`src/rtl/acq_search_ctrl.sv`:
```
// Acquisition search scheduler for the GPS correlator.
// Steps through PRN x Doppler bins. For each bin it configures the correlator,
// lets the configuration settle, clears the accumulators and waits one dwell.
// It then samples the correlator peak and keeps the strongest one seen.
// At the end it reports best_* and a found flag, computed against the threshold
// that was latched at start.
//
// state   | meaning
// --------+----------------------------------------------------------
// IDLE    | waiting for start; results of the last sweep are held
// CONFIG  | drive PRN / doppler_tw for the current bin
// SETTLE  | let the correlator front end settle on the new config
// CLEAR   | one-cycle corr_clr pulse
// DWELL   | accumulate for DWELL_CYC cycles
// CAPTURE | compare accum_max against best, advance the bin
// DONE    | one-cycle done pulse, found valid
module acq_search_ctrl #(
    parameter int          PRN_FIRST    = 1,
    parameter int          PRN_LAST     = 32,
    parameter int          DOPP_BINS    = 21,
    parameter logic [31:0] DOPP_CTR_TW  = 32'd4294967,
    parameter logic [31:0] DOPP_STEP_TW = 32'd134218,
    parameter int          SETTLE_CYC   = 16,
    parameter int          DWELL_CYC    = 16000,
    parameter int          ACC_W        = 32,
    parameter int          ID_W         = 10
) (
    input  logic             CLK_16M,
    input  logic             RST,
    input  logic             start,
    input  logic             abort,
    input  logic [ACC_W-1:0] threshold,
    input  logic [ACC_W-1:0] accum_max,
    input  logic [ID_W-1:0]  max_ID,
    output logic [4:0]       PRN,
    output logic [31:0]      doppler_tw,
    output logic             corr_clr,
    output logic             busy,
    output logic             done,
    output logic             found,
    output logic [4:0]       best_prn,
    output logic [31:0]      best_tw,
    output logic [ID_W-1:0]  best_phase,
    output logic [ACC_W-1:0] best_mag
);

    localparam int          HALF    = (DOPP_BINS - 1) / 2;
    // Tuning word of bin 0. The arithmetic is done modulo 2^32, so the value
    // wraps when the centre is closer to zero than the half span.
    localparam logic [31:0] TW_LO   = DOPP_CTR_TW - 32'(HALF) * DOPP_STEP_TW;
    localparam int          TMR_MAX = (DWELL_CYC > SETTLE_CYC) ? DWELL_CYC : SETTLE_CYC;
    localparam int          TMR_W   = $clog2(TMR_MAX + 1);
    localparam int          K_W     = (DOPP_BINS > 1) ? $clog2(DOPP_BINS) : 1;

    typedef enum logic [2:0] {
        IDLE, CONFIG, SETTLE, CLEAR, DWELL, CAPTURE, DONE
    } state_t;

    state_t             state, nxt;
    logic [TMR_W-1:0]   tmr;
    logic [K_W-1:0]     k;
    // One bit wider than the PRN bus so that PRN 32 can be compared as the
    // last PRN. On the 5-bit bus, PRN 32 appears as 5'd0.
    logic [5:0]         prn_idx;
    logic [31:0]        tw_acc;
    logic [ACC_W-1:0]   thr_q;

    logic start_ok, last_bin, last_prn, cap_upd, tmr_tc;

    assign start_ok = (state == IDLE) && start && !abort;
    assign last_bin = (k == K_W'(DOPP_BINS - 1));
    assign last_prn = (prn_idx == 6'(PRN_LAST));
    assign tmr_tc   = (tmr == '0);
    assign cap_upd  = (state == CAPTURE) && !abort && (accum_max > best_mag);

    // State register
    always_ff @(posedge CLK_16M or posedge RST) begin
        if (RST) state <= IDLE;
        else     state <= nxt;
    end

    // Next-state and pulse/status outputs; abort overrides any transition
    always_comb begin
        nxt      = state;
        corr_clr = 1'b0;
        busy     = (state != IDLE);
        done     = 1'b0;
        case (state)
            IDLE:    if (start_ok) nxt = CONFIG;
            CONFIG:  nxt = SETTLE;
            SETTLE:  if (tmr_tc) nxt = CLEAR;
            CLEAR: begin
                corr_clr = 1'b1;
                nxt      = DWELL;
            end
            DWELL:   if (tmr_tc) nxt = CAPTURE;
            CAPTURE: nxt = (last_bin && last_prn) ? DONE : CONFIG;
            DONE: begin
                done = !abort;
                nxt  = IDLE;
            end
            default: nxt = IDLE;
        endcase
        if (abort && state != IDLE) nxt = IDLE;
    end

    // Settle/dwell down-counter, loaded on entry and stopping at terminal count
    always_ff @(posedge CLK_16M or posedge RST) begin
        if (RST) begin
            tmr <= '0;
        end else begin
            case (state)
                CONFIG:         tmr <= TMR_W'(SETTLE_CYC - 1);
                CLEAR:          tmr <= TMR_W'(DWELL_CYC - 1);
                SETTLE, DWELL:  if (!tmr_tc) tmr <= tmr - 1'b1;
                default:        tmr <= tmr;
            endcase
        end
    end

    // Sweep indices, correlator configuration, peak tracking and result flags
    always_ff @(posedge CLK_16M or posedge RST) begin
        if (RST) begin
            thr_q      <= '0;
            prn_idx    <= 6'(PRN_FIRST);
            k          <= '0;
            tw_acc     <= TW_LO;
            PRN        <= 5'(PRN_FIRST);
            doppler_tw <= DOPP_CTR_TW;
            found      <= 1'b0;
            best_prn   <= '0;
            best_tw    <= '0;
            best_phase <= '0;
            best_mag   <= '0;
        end else if (start_ok) begin
            thr_q      <= threshold;
            prn_idx    <= 6'(PRN_FIRST);
            k          <= '0;
            tw_acc     <= TW_LO;
            found      <= 1'b0;
            best_prn   <= '0;
            best_tw    <= '0;
            best_phase <= '0;
            best_mag   <= '0;
        end else if (abort && state != IDLE) begin
            found <= 1'b0;
        end else begin
            case (state)
                CONFIG: begin
                    PRN        <= prn_idx[4:0];
                    doppler_tw <= tw_acc;
                end
                CAPTURE: begin
                    if (cap_upd) begin
                        best_mag   <= accum_max;
                        best_prn   <= PRN;
                        best_tw    <= doppler_tw;
                        best_phase <= max_ID;
                    end
                    if (last_bin) begin
                        k       <= '0;
                        tw_acc  <= TW_LO;
                        prn_idx <= prn_idx + 1'b1;
                    end else begin
                        k      <= k + 1'b1;
                        tw_acc <= tw_acc + DOPP_STEP_TW;
                    end
                    // The final capture may still raise best_mag on this edge.
                    if (last_bin && last_prn)
                        found <= ((cap_upd ? accum_max : best_mag) > thr_q);
                end
                default: ;
            endcase
        end
    end

endmodule

```
`config.mk`:
```
export PLATFORM = ihp-sg13g2
export DESIGN_NAME = acq_search_ctrl
export DESIGN_NICKNAME = d
export VERILOG_FILES = /design/src/rtl/acq_search_ctrl.sv
export SDC_FILE = /design/constraint.sdc
export NUM_CORES = 1
export LEC_CHECK = 0
export BUFFER_PORTS_ARGS = -buffer_cell sg13g2_buf_2
export CORE_AREA = 22 22 253 256
export CTS_BUF_LIST = sg13g2_buf_4 sg13g2_buf_8 sg13g2_buf_16
export DETAILED_ROUTE_END_ITERATION = 16
export DIE_AREA = 0 0 275 278
export PLACE_DENSITY_LB_ADDON = 0.25
export SETUP_SLACK_MARGIN = 0.4
export SLEW_MARGIN = 25
export SYNTH_ARGS = -nofsm -noshare
export SYNTH_HDL_FRONTEND = slang
export SYNTH_SLANG_ARGS = --single-unit
```
`constraint.sdc`:
```
create_clock -name CLK_16M -period 4.5 [get_ports CLK_16M]
set_input_delay 0.45 -clock CLK_16M [delete_from_list [all_inputs] [get_ports CLK_16M]]
set_output_delay 0.45 -clock CLK_16M [all_outputs]
set_load 0.05 [all_outputs]
```
* Word level (Yosys, flattened, before mapping)
Cells that the tools add are included.
** Cells by class
- $add $sub $neg :: 4
- Magnitude comparators :: 2
- Equal/unequal tests :: 13
- Muxes and demuxes :: 42
- Bitwise gates (word level) :: 2
- Reduce and logical (&&, ||, !) cells :: 24
** Operators with widths (number)
- $mux W32 :: 12
- $gt A32 B32 Y1 :: 2
- $pmux W14 S3 :: 1
- $mux W10 :: 4
- $mux W5 :: 8
- $add A32 B18 Y32 const B :: 1
- $mux W6 :: 4
- $pmux W3 S6 :: 1
- $mux W3 :: 5
- $logic_not A14 Y1 :: 1
- $mux W14 :: 1
- $sub A14 B1 Y14 const B :: 1
- $reduce_and A3 Y1 :: 4
- $reduce_bool A3 Y1 :: 4
- $eq A3 B3 Y1 const B :: 3
- $add A6 B1 Y6 const B :: 1
- $eq A3 B2 Y1 const B :: 2
- $eq A6 B6 Y1 const B :: 1
- $logic_and A1 B1 Y1 :: 6
- $mux W1 :: 6
- $ne A3 B3 Y1 const B :: 2
- $reduce_and A2 Y1 :: 3
- $reduce_bool A2 Y1 :: 3
- $add A5 B1 Y5 const B :: 1
- other kinds (8) :: 10
** Word-level totals
- Register bits :: 209
- Bits of input ports :: 78
- Output and inout bits :: 120
- Logic and storage cells :: 100

* Longest topological paths before layout
Gate-level depths: netlist of run 1.
- Depth in word-level cells :: 9
- Gate-level depth with buffers :: 17
- Depth with buffers taken out :: 13

* Worst setup path before layout of run 1
Ideal clock, no wire load.
- Path type :: input -> register
- Start point :: in accum_max[12]
- End point :: reg found
- Library setup time :: 0.138 ns
- Arrival time :: 2.244 ns
- Required time :: 4.362 ns
- Path slack :: 2.118 ns
- Stages on the path :: 16
- Path buffers :: 3
- Cell sequence :: buf_2 -> xnor2_1 -> nand4_1 -> or4_1 -> nor3_2 -> nor4_1 -> a22oi_1 -> buf_8 -> buf_16 -> mux2_1 -> a221oi_1 -> or3_1 -> nand3_1 -> and3_1 -> a21o_1 -> a221oi_1
** Between the ends
- Word-level cells in the longest chain between the ends :: 8
** RTL lines
- start: declaration :: line 33 : input logic [ACC_W-1:0] accum_max,
- $gt A32 B32 Y1 :: line 74 : assign cap_upd = (state == CAPTURE) && !abort && (accum_max > best_mag);
- $logic_and A1 B1 Y1 :: line 74
- $mux W32 *
- $gt A32 B32 Y1 * :: line 170 : found <= ((cap_upd ? accum_max : best_mag) > thr_q);
- $mux W1 * :: line 169 : if (last_bin && last_prn)
- $mux W1 * :: line 148 : case (state)
- $mux W1 * :: line 145 : end else if (abort && state != IDLE) begin
- $mux W1 * :: line 135 : end else if (start_ok) begin
- end signal: assignment :: line 170
- end: declaration :: line 40 : output logic found,
Every way passes the cells marked *; elsewhere a longest branch is shown, timed or not. The select of a mux whose other input is x is not followed.
A chain may end at the register's enable or synchronous reset.

* Worst setup path after layout of run 1
- Start point :: reg best_mag[23]
- End point :: reg found
** Between the ends
- Word-level cells in the longest chain between the ends :: 8
** RTL lines
- start: declaration :: line 44 : output logic [ACC_W-1:0] best_mag
- start signal: assignment :: line 155 : best_mag <= accum_max;
- $gt A32 B32 Y1 :: line 74
- $logic_and A1 B1 Y1 :: line 74
- $mux W32 *
- $gt A32 B32 Y1 * :: line 170
- $mux W1 * :: line 169
- $mux W1 * :: line 148
- $mux W1 * :: line 145
- $mux W1 * :: line 135
Marks and branches as above.

==> flow_summary.json, run 1 <==
{
  "syn_inst": 1318,
  "core_um2": 53200,
  "seq_area_frac_synth": 0.487,
  "dp_hpwl_mm": 36.4,
  "cp.required_ps": 4670,
  "overflow": 0,
  "cts_buffer_depth": 3,
  "synth_xor_area_frac": 0.0428,
  "root_buffer": "buf_8",
  "rsz0062_at_grt": "false",
  "r2r_cells": 16,
  "wl_mm": 45.8,
  "critPathCapture": "found",
  "yosys.area.top_type_share": 0.487,
  "gr-usage-all-layers": 0.0777,
  "synth-simple-area-share": 0.180,
  "drv_fanout": 0,
  "drc": 0,
  "max_cap_violations": 0,
  "fin_crit_ps": 3140,
  "clock-sinks": 209,
  "slew_headroom": 0.807,
  "internal-power_mw": 3.93,
  "nets": 1633,
  "seqPwrFrac": 0.567,
  "start_util": 0.395,
  "use_metal4": 0,
  "hold_viol_final": 0,
  "dpl.cell_count": 1521,
  "num_tap_cells": 0,
  "vias": 9730,
  "metal4_wirelength_um": 805,
  "final_cell_mix": "dfrbpq_1 (209), buf_2 (197), o21ai_1 (171)",
  "grt_max_degree": 9,
  "wl_metal3_mm": 21.5,
  "p_comb_frac": 0.114,
  "slew_violations": 0,
  "setup-violations-final": 0,
  "tightest_slew_ps": 483,
  "drive_gt1_frac": 0.161,
  "cts_buffers": 32,
  "path_max_fanout": 8,
  "p_sw_frac": 0.203,
  "routedLengthmetal2_mm": 23.5,
  "die_y_um": 278,
  "grt_pass1_vias": 10000,
  "grt_util_metal3": 0.131,
  "ys.warnings.count": 1,
  "fin_skew_ps": 15.6,
  "power.switching_mw": 1.00,
  "fmax_mhz": 319,
  "ios": 198,
  "ant_nets": 0,
  "use_metal2": 0.186,
  "cp-end-kind": "register",
  "worstSetupPathType": "register to register",
  "syn_nets": 1396,
  "port_buffers": 197,
  "die_x_um": 275,
  "synthMuxAreaShare": 0.0560,
  "holdWs_ps": 277,
  "grt_pass1_wl_mm": 70.2,
  "cts_hold_buf": 0,
  "netlist_top_cells_area": "dfrbpq_1 (49%), o21ai_1 (7.4%), mux2_1 (5.6%)",
  "critPathLaunch": "best_mag[23]",
  "reg2reg_from": "best_mag[23]",
  "synth.distinct_cells": 38,
  "synth_largest_area_cell": "dfrbpq_1",
  "syn_area_per_cell_um2": 16.0,
  "fin_crit_sh": 0.698,
  "rrSetupSlack_ps": 1360,
  "synth_comb_area_leader": "simple AND/OR/NAND/NOR gates",
  "synth_area_um2": 21000,
  "placementRows": 61,
  "cts_setup_buffers": 0,
  "r2r-end": "found",
  "finalNonFillerCells": 1556,
  "wl_per_cell_um": 29.4,
  "syn2layout_area_growth_pct": 14.1,
  "clk_pin_slew_worst_paths_ps": 30,
  "fin_area_um2": 24000,
  "worstSetupStartpointType": "register",
  "clkLatencyLatePin_ps": 320,
  "mostFrequentLayoutCell": "dfrbpq_1",
  "p_clk_frac": 0.319,
  "status": "finished clean",
  "power.density_nw_per_um2": 205,
  "antenna_found_initial": 0,
  "htree_levels": 2,
  "worstPathArrival_ps": 3300,
  "ys_ff_latch": 209,
  "firstDrtPassIters": 5,
  "ir_drop_uv": 5540,
  "drt_iter0_markers": 455,
  "total_leakage_power_nw": 1960,
  "busiest_layer": "Metal2",
  "cts_tree": "built",
  "synth-compound-area-share": 0.146,
  "diodes": 0,
  "place_area_um2": 22600,
  "cts_resized": 0,
  "setup_tns_ps": 0,
  "place.gp.congestion": 0.542,
  "die_area_um2": 76500,
  "viasPerCell": 6.25,
  "hold_path_class": "register to register"
}
## area by class of cell
cell class / count / area, um2
Multi-Input combinational cell: 857 / 8940
Sequential cell: 209 / 10200
Clock buffer: 34 / 1430
Inverter: 148 / 813
Fill cell: 3167 / 29200
Clock inverter: 1 / 5.44
Timing Repair Buffer: 307 / 2590
## cells by family after synthesis
group / after synthesis
and+or+nand+nor: 419
AOI/OAI and AO/OA: 311
buffers and inverters: 252
DFF: 209
muxes: 65
xor gates and xnor gates: 62
## cell usage after synthesis, drive strengths merged
cell	instances
or2	11
nor2b	24
and3	7
inv	148
nand4	22
nand2b	35
a22oi	56
dfrbpq	209
or4	4
mux2	65
nor4	8
nor2	67
xor2	24
a21oi	53
nand3	77
o21ai	171
nand3b	8
buf	104
nand2	102
nor3	22
and2	20
or3	4
xnor2	38
a21o	12
a221oi	19
and4	8
## metrics by stage
step | worst slack [ps] | power [mW] | util
6_report | 1360 | 4.93 | 0.451
5_1_grt | 1120 | 5.09 | 0.451
4_1_cts | 1350 | 4.96 | 0.451
3_5_place_dp | 1070 | 3.38 | 0.424
3_3_place_gp | 1190 | 3.38 | 0.424
2_1_floorplan | 2050 | 3.21 | -
## worst min path at each step
stage,start,end,slack [ps],cells past startpoint
CTS,threshold[10],thr_q[10],260,3
floorplan,tw_acc[0],tw_acc[0],250,1
detailed placement,tw_acc[0],tw_acc[0],270,1
global route,threshold[9],thr_q[9],260,3
global placement,tw_acc[0],tw_acc[0],260,1
finish,tw_acc[0],tw_acc[0],280,1
## layer usage
layer	up-vias	share of wire
Metal2	4488	0.51
Metal1	5105	-
Metal3	137	0.47
Metal5	-	0
Metal4	0	0.018
## power by group through the flow
stage	combinational [mW]	sequential (mW)	clock, mW
after floorplan	0.365	2.85	0
after global placement	0.557	2.82	0
after detailed placement	0.564	2.82	0
after CTS	0.566	2.80	1.59
after global routing	0.618	2.81	1.65
final	0.563	2.80	1.57
## sequential cells by signal (all words and copies together), names as in the netlist, 6 cells and up
name / cells
best_mag: 32
best_tw: 32
doppler_tw: 32
thr_q: 32
tw_acc: 32
tmr: 14
best_phase: 10
prn_idx: 6
## worst max-delay path, stage by stage (launching register included)
cell and delay (ps):
dfrbpq_1 240, or2_1 130, a221oi_1 250, nand4_1 330
nor3_2 160, nor4_1 60, a22oi_1 100, buf_1 220
buf_1 240, buf_1 240, mux2_1 250, xnor2_1 120
and4_1 230, nand3_1 90, and3_1 100, a21o_1 120
a221oi_1 130
(Power assumes the default switching activity.)
==> run 2, diff against run 1 <==
clock period = 2.9 ns   (was 4.5 ns; I/O delays follow)
==> run 2 against run 1 <==
Against the previous run: die area unchanged; cell area increased by 2.1%; sequential share of layout area is 0.87 points lower; largest power group unchanged.
==> flow_summary.json, run 2 (synthesis results as in run 1) <==
{
  "status": "finished clean",
  "max_cap_violations": 0,
  "regArea_um2": 10200,
  "metal4_wirelength_um": 981,
  "gr-usage-all-layers": 0.0774,
  "setup-violations-final": 0,
  "place.gp.congestion": 0.545,
  "seqPwrFrac": 0.566,
  "dpl.cell_count": 1533,
  "multi_input_area_um2": 8960,
  "cp-end-kind": "register",
  "port_buffers": 197,
  "r2r_cells": 16,
  "ant_nets": 0,
  "final_cell_mix": "buf_2 (208), dfrbpq_1 (207), o21ai_1 (171)",
  "tightest_slew_ps": 391,
  "cts_tree": "built",
  "die_y_um": 278,
  "grt_max_degree": 9,
  "cts_hold_buf": 0,
  "clk_pin_slew_worst_paths_ps": 30,
  "syn2layout_area_growth_pct": 16.6,
  "final_util": 0.461,
  "path_max_fanout": 8,
  "fmax_mhz": 394,
  "routedLengthmetal2_mm": 24.0,
  "diodes": 0,
  "die_area_um2": 76500,
  "dp_hpwl_mm": 36.3,
  "firstDrtPassIters": 4,
  "slew_violations": 0,
  "fin_ws_ps": 362,
  "slew_headroom": 0.844,
  "worstSetupStartpointType": "register",
  "nFillCells": 3202,
  "place_ws_ps": 36.5,
  "drv_fanout": 0,
  "drc": 0,
  "hold_viol_final": 0,
  "total_leakage_power_nw": 1930,
  "hold_depth": 3,
  "cp.required_ps": 3080,
  "overflow": 0,
  "grt_pass1_wl_mm": 70.1,
  "vias": 10000,
  "drive_gt1_frac": 0.174,
  "placementRows": 61,
  "viasPerCell": 6.25,
  "wl_per_cell_um": 29.1,
  "fin_crit_sh": 0.875,
  "p_comb_frac": 0.115,
  "die_x_um": 275,
  "power.density_nw_per_um2": 313,
  "clkLatencyLatePin_ps": 320,
  "rsz0062_at_grt": "true",
  "p_clk_frac": 0.318,
  "cts_buffer_depth": 3,
  "core_um2": 53200,
  "mostFrequentLayoutCell": "buf_2",
  "num_tap_cells": 0,
  "htree_levels": 2,
  "cts_buffers": 32,
  "nets": 1679,
  "drt_iter0_markers": 402,
  "ios": 198,
  "ir_drop_uv": 13100,
  "worstSetupPathType": "register to register",
  "worstPathArrival_ps": 2720,
  "start_util": 0.395,
  "finalNonFillerCells": 1602,
  "setup_tns_ps": 0,
  "grt_pass1_vias": 9973,
  "internal-power_mw": 6.10,
  "fin_skew_ps": 20.1,
  "fin_crit_ps": 2540,
  "hold_path_class": "primary input to register",
  "root_buffer": "buf_8",
  "wl_metal3_mm": 21.7,
  "clock-sinks": 209,
  "power.switching_mw": 1.57,
  "antenna_found_initial": 0,
  "p_sw_frac": 0.204,
  "wl_mm": 46.7
}
run 2: changes by cell type in the layout (fill, tap and decap cells not counted), sizes merged:
| cell | delta |
|---|---|
| buf | +46 |
run 2: repair_timing:
item / CTS / global route
setup buffers: 3 / 31
endpoints found under the setup margin: 23 / 45
gates resized for setup: 8 / 20
pin swaps: 5 / 32
run 2: power groups by stage:
stage	Clock [mW]	Combinational [mW]	Sequential, mW
CTS	2.48	0.883	4.35
detailed placement	0	0.878	4.38
global route	2.58	0.980	4.37
floorplan	0	0.566	4.42
finish	2.44	0.885	4.35
global placement	0	0.868	4.38
run 2: area by class of cell:
cell class | count | area share
Sequential cell | 209 | 0.418
Multi-Input combinational cell | 857 | 0.365
Timing Repair Buffer | 353 | 0.125
Clock buffer | 34 | 0.0584
Inverter | 148 | 0.0331
Clock inverter | 1 | 0.000222
run 2: path summary, 6_finish.rpt:
path | start | end | slack, ps
hold reg to reg | tw_acc[0] | tw_acc[0] | 270
min in group asynchronous | RST | thr_q[27] | 410
hold / removal | threshold[9] | thr_q[9] | 130
setup / recovery | best_mag[13] | found | 360
max in group asynchronous | RST | best_phase[8] | 1760
setup reg to reg | best_mag[13] | found | 360
run 2: critical path, stage by stage, from the launching register on:
cell and delay (ps):
dfrbpq_1 270, xnor2_1 140, nand4_1 130, buf_2 120
or4_1 210, nor3_2 130, nor4_2 60, a22oi_1 130
buf_4 160, buf_8 100, buf_1 90, mux2_1 190
a221oi_1 160, a22oi_1 110, a221oi_1 210, and2_1 130
a221oi_1 60
run 2: metrics by stage:
stage               cell area [um2]  power [mW]  hold slack [ps]
floorplan                     21000        4.99              254
detailed placement            22700        5.26              266
finish                        24500        7.68              133
CTS                           24200        7.71              101
global route                  24500        7.93             97.5
global placement              22700        5.25              266
run 2: routing by layer:
| layer | track usage | part of all wire | up-vias |
|---|---|---|---|
| Metal3 | 0.130 | 0.47 | 164 |
| Metal2 | 0.185 | 0.51 | 4651 |
| Metal5 | 0 | 0 | - |
| Metal1 | - | - | 5203 |
| Metal4 | 0.00136 | 0.021 | 0 |
==> run 3, diff against run 2 <==
ABC_AREA = 1   (was default)
CORE_AREA = 22 22 242 245   (was 22 22 253 256)
DIE_AREA = 0 0 264 267   (was 0 0 275 278)
==> run 3 against run 2 <==
Against the previous run: register-to-register slack gained 160 ps; sequential power grew 25%; sequential cell count unchanged; routed wire length decreased by 9.5%; combinational power grew to 3.3 times the previous value; critical path type unchanged.
==> flow_summary.json, run 3 <==
{
  "status": "finished clean",
  "ant_nets": 0,
  "worstPathArrival_ps": 2560,
  "drt_iter0_markers": 392,
  "rsz0062_at_grt": "true",
  "synth_area_um2": 19100,
  "dp_hpwl_mm": 33.3,
  "rrSetupSlack_ps": 520,
  "die_x_um": 264,
  "wl_mm": 42.2,
  "nets": 1709,
  "ys_ff_latch": 209,
  "ys.warnings.count": 1,
  "num_tap_cells": 0,
  "total_leakage_power_nw": 1680,
  "die_y_um": 267,
  "clock-sinks": 209,
  "core_um2": 48200,
  "finalNonFillerCells": 1632,
  "syn_inst": 1321,
  "slew_violations": 0,
  "yosysMostFrequentCell": "nand2_1",
  "cts_hold_buf": 0,
  "placementRows": 58,
  "final_cell_mix": "nand2_1 (269), dfrbpq_1 (208), buf_2 (207)",
  "tightest_slew_ps": 297,
  "place.gp.congestion": 0.551,
  "drv_fanout": 0,
  "ir_drop_uv": 14000,
  "grt_pass1_vias": 9738,
  "max_cap_violations": 0,
  "cts_tree": "built",
  "start_util": 0.396,
  "ios": 198,
  "overflow": 0,
  "hold_path_class": "primary input to register",
  "netlist_top_cells_area": "dfrbpq_1 (54%), nand2_1 (11%), o21ai_1 (7.0%)",
  "vias": 9408,
  "cts_buffer_depth": 3,
  "fin_crit_sh": 0.821,
  "seq_area_frac_synth": 0.536,
  "clkLatencyLatePin_ps": 310,
  "r2r_cells": 23,
  "fin_skew_ps": 12.3,
  "critPathCapture": "tw_acc[31]",
  "cts_buffers": 32,
  "yosys-top-cells-count": "nand2_1 (277), dfrbpq_1 (209), inv_1 (192)",
  "antenna_found_initial": 0,
  "critPathLaunch": "tw_acc[2]",
  "diodes": 0,
  "reg2reg_from": "tw_acc[2]",
  "fin_crit_ps": 2380,
  "r2r-end": "tw_acc[31]",
  "die_area_um2": 70500,
  "syn_nets": 1399,
  "cp.required_ps": 3080,
  "synth.distinct_cells": 28,
  "setup_tns_ps": 0,
  "firstDrtPassIters": 5,
  "yosys.area.top_type_share": 0.536,
  "grt_pass1_wl_mm": 64.9,
  "drc": 0,
  "root_buffer": "buf_8",
  "worstSetupStartpointType": "register",
  "hold_viol_final": 0,
  "gr-usage-all-layers": 0.0770,
  "syn2layout_area_growth_pct": 20.3,
  "slew_headroom": 0.881,
  "fmax_mhz": 420,
  "setup-violations-final": 0,
  "port_buffers": 197,
  "path_max_fanout": 4,
  "syn_area_per_cell_um2": 14.5,
  "grt_max_degree": 9,
  "ys_dominant_reg_cell": "dfrbpq_1",
  "dpl.cell_count": 1569,
  "worstSetupPathType": "register to register",
  "power.density_nw_per_um2": 469,
  "drive_gt1_frac": 0.176,
  "viasPerCell": 5.76,
  "htree_levels": 2,
  "synth_largest_area_cell": "dfrbpq_1",
  "clk_pin_slew_worst_paths_ps": 30,
  "mostFrequentLayoutCell": "nand2_1",
  "wl_per_cell_um": 25.9,
  "cp-end-kind": "register"
}
run 3: cell count changes after synthesis, moves of 39 or more:
cell     delta
a22oi_1    -43
mux2_1     -59
inv_1      +45
a21oi_1    +39
nor2_1     +80
nand2_1   +176
run 3: timing repair:
| item | 4_1_cts | 5_1_grt |
|---|---|---|
| pin swaps | 1 | 16 |
| setup buffers | 1 | 27 |
| resized for setup | 3 | 25 |
| endpoints found under the setup margin | 1 | 24 |
run 3: metrics by stage:
step	utilization	worst slack [ps]	area [um2]	hold WS, ps	power, mW
2_1_floorplan	-	606	19100	256	7.44
3_3_place_gp	0.441	225	21200	272	8.29
3_5_place_dp	0.441	217	21200	271	8.33
4_1_cts	0.471	402	22700	134	10.8
5_1_grt	0.477	289	23000	131	11.3
6_report	0.477	518	23000	161	10.8
run 3: metal layers:
layer / wire (um) / share of wire / up-vias / track usage
Metal3: 20000 / 0.47 / 135 / 0.133
Metal1: - / - / 5016 / -
Metal5: 0 / 0 / - / 0
Metal2: 21500 / 0.51 / 4257 / 0.179
Metal4: 762 / 0.018 / 0 / 0
run 3: worst min path at each step:
stage | startpoint | end | slack [ps] | cells after the start
2_1_floorplan | tw_acc[0] | tw_acc[0] | 260 | 2
3_3_place_gp | tw_acc[0] | tw_acc[0] | 270 | 2
3_5_place_dp | tw_acc[0] | tw_acc[0] | 270 | 2
4_1_cts | threshold[14] | thr_q[14] | 130 | 3
5_1_grt | threshold[17] | thr_q[17] | 130 | 3
6_report | threshold[21] | thr_q[21] | 160 | 3
run 3: power breakdown:
group / total (mW) / switching [mW] / internal, mW
clock network: 2.42 / 0.848 / 1.57
logic: 2.90 / 1.99 / 0.907
registers: 5.45 / 0.365 / 5.08
total: 10.8 / 3.21 / 7.56
run 3: logic make-up after synthesis:
group                     after synthesis  share of synthesized area
and+or+nand+nor                       585                      0.242
AOI/OAI and AO/OA                     265                      0.131
buffers and inverters                 244                     0.0767
DFF                                   209                      0.536
xor gates and xnor gates               12                    0.00912
muxes                                   6                    0.00570
run 3: worst max-delay path, cell delays in order (launching register included):
cell	delay, ps
dfrbpq_2	200
inv_4	30
o21ai_1	130
inv_2	60
nor2_2	80
nor2_2	60
nor3_2	130
nand2_2	80
nand3_1	70
nand2_2	80
inv_4	40
nand2_2	60
nand2_2	50
nand3_1	150
nor2_2	130
nand2_2	90
nor2_2	100
nand4_1	160
buf_2	130
nor3_2	130
nand3_1	140
nand2_1	70
nand2_2	50
nor2_2	40
run 3: area by class of cell:
type | instances | area [um2]
fillers | 2935 | 25200
clock buffers | 34 | 1430
repair buffers | 322 | 2730
flip-flops and latches | 209 | 10200
inverters | 198 | 1100
clock inverters | 1 | 5.44
multi-input cells | 868 | 7470
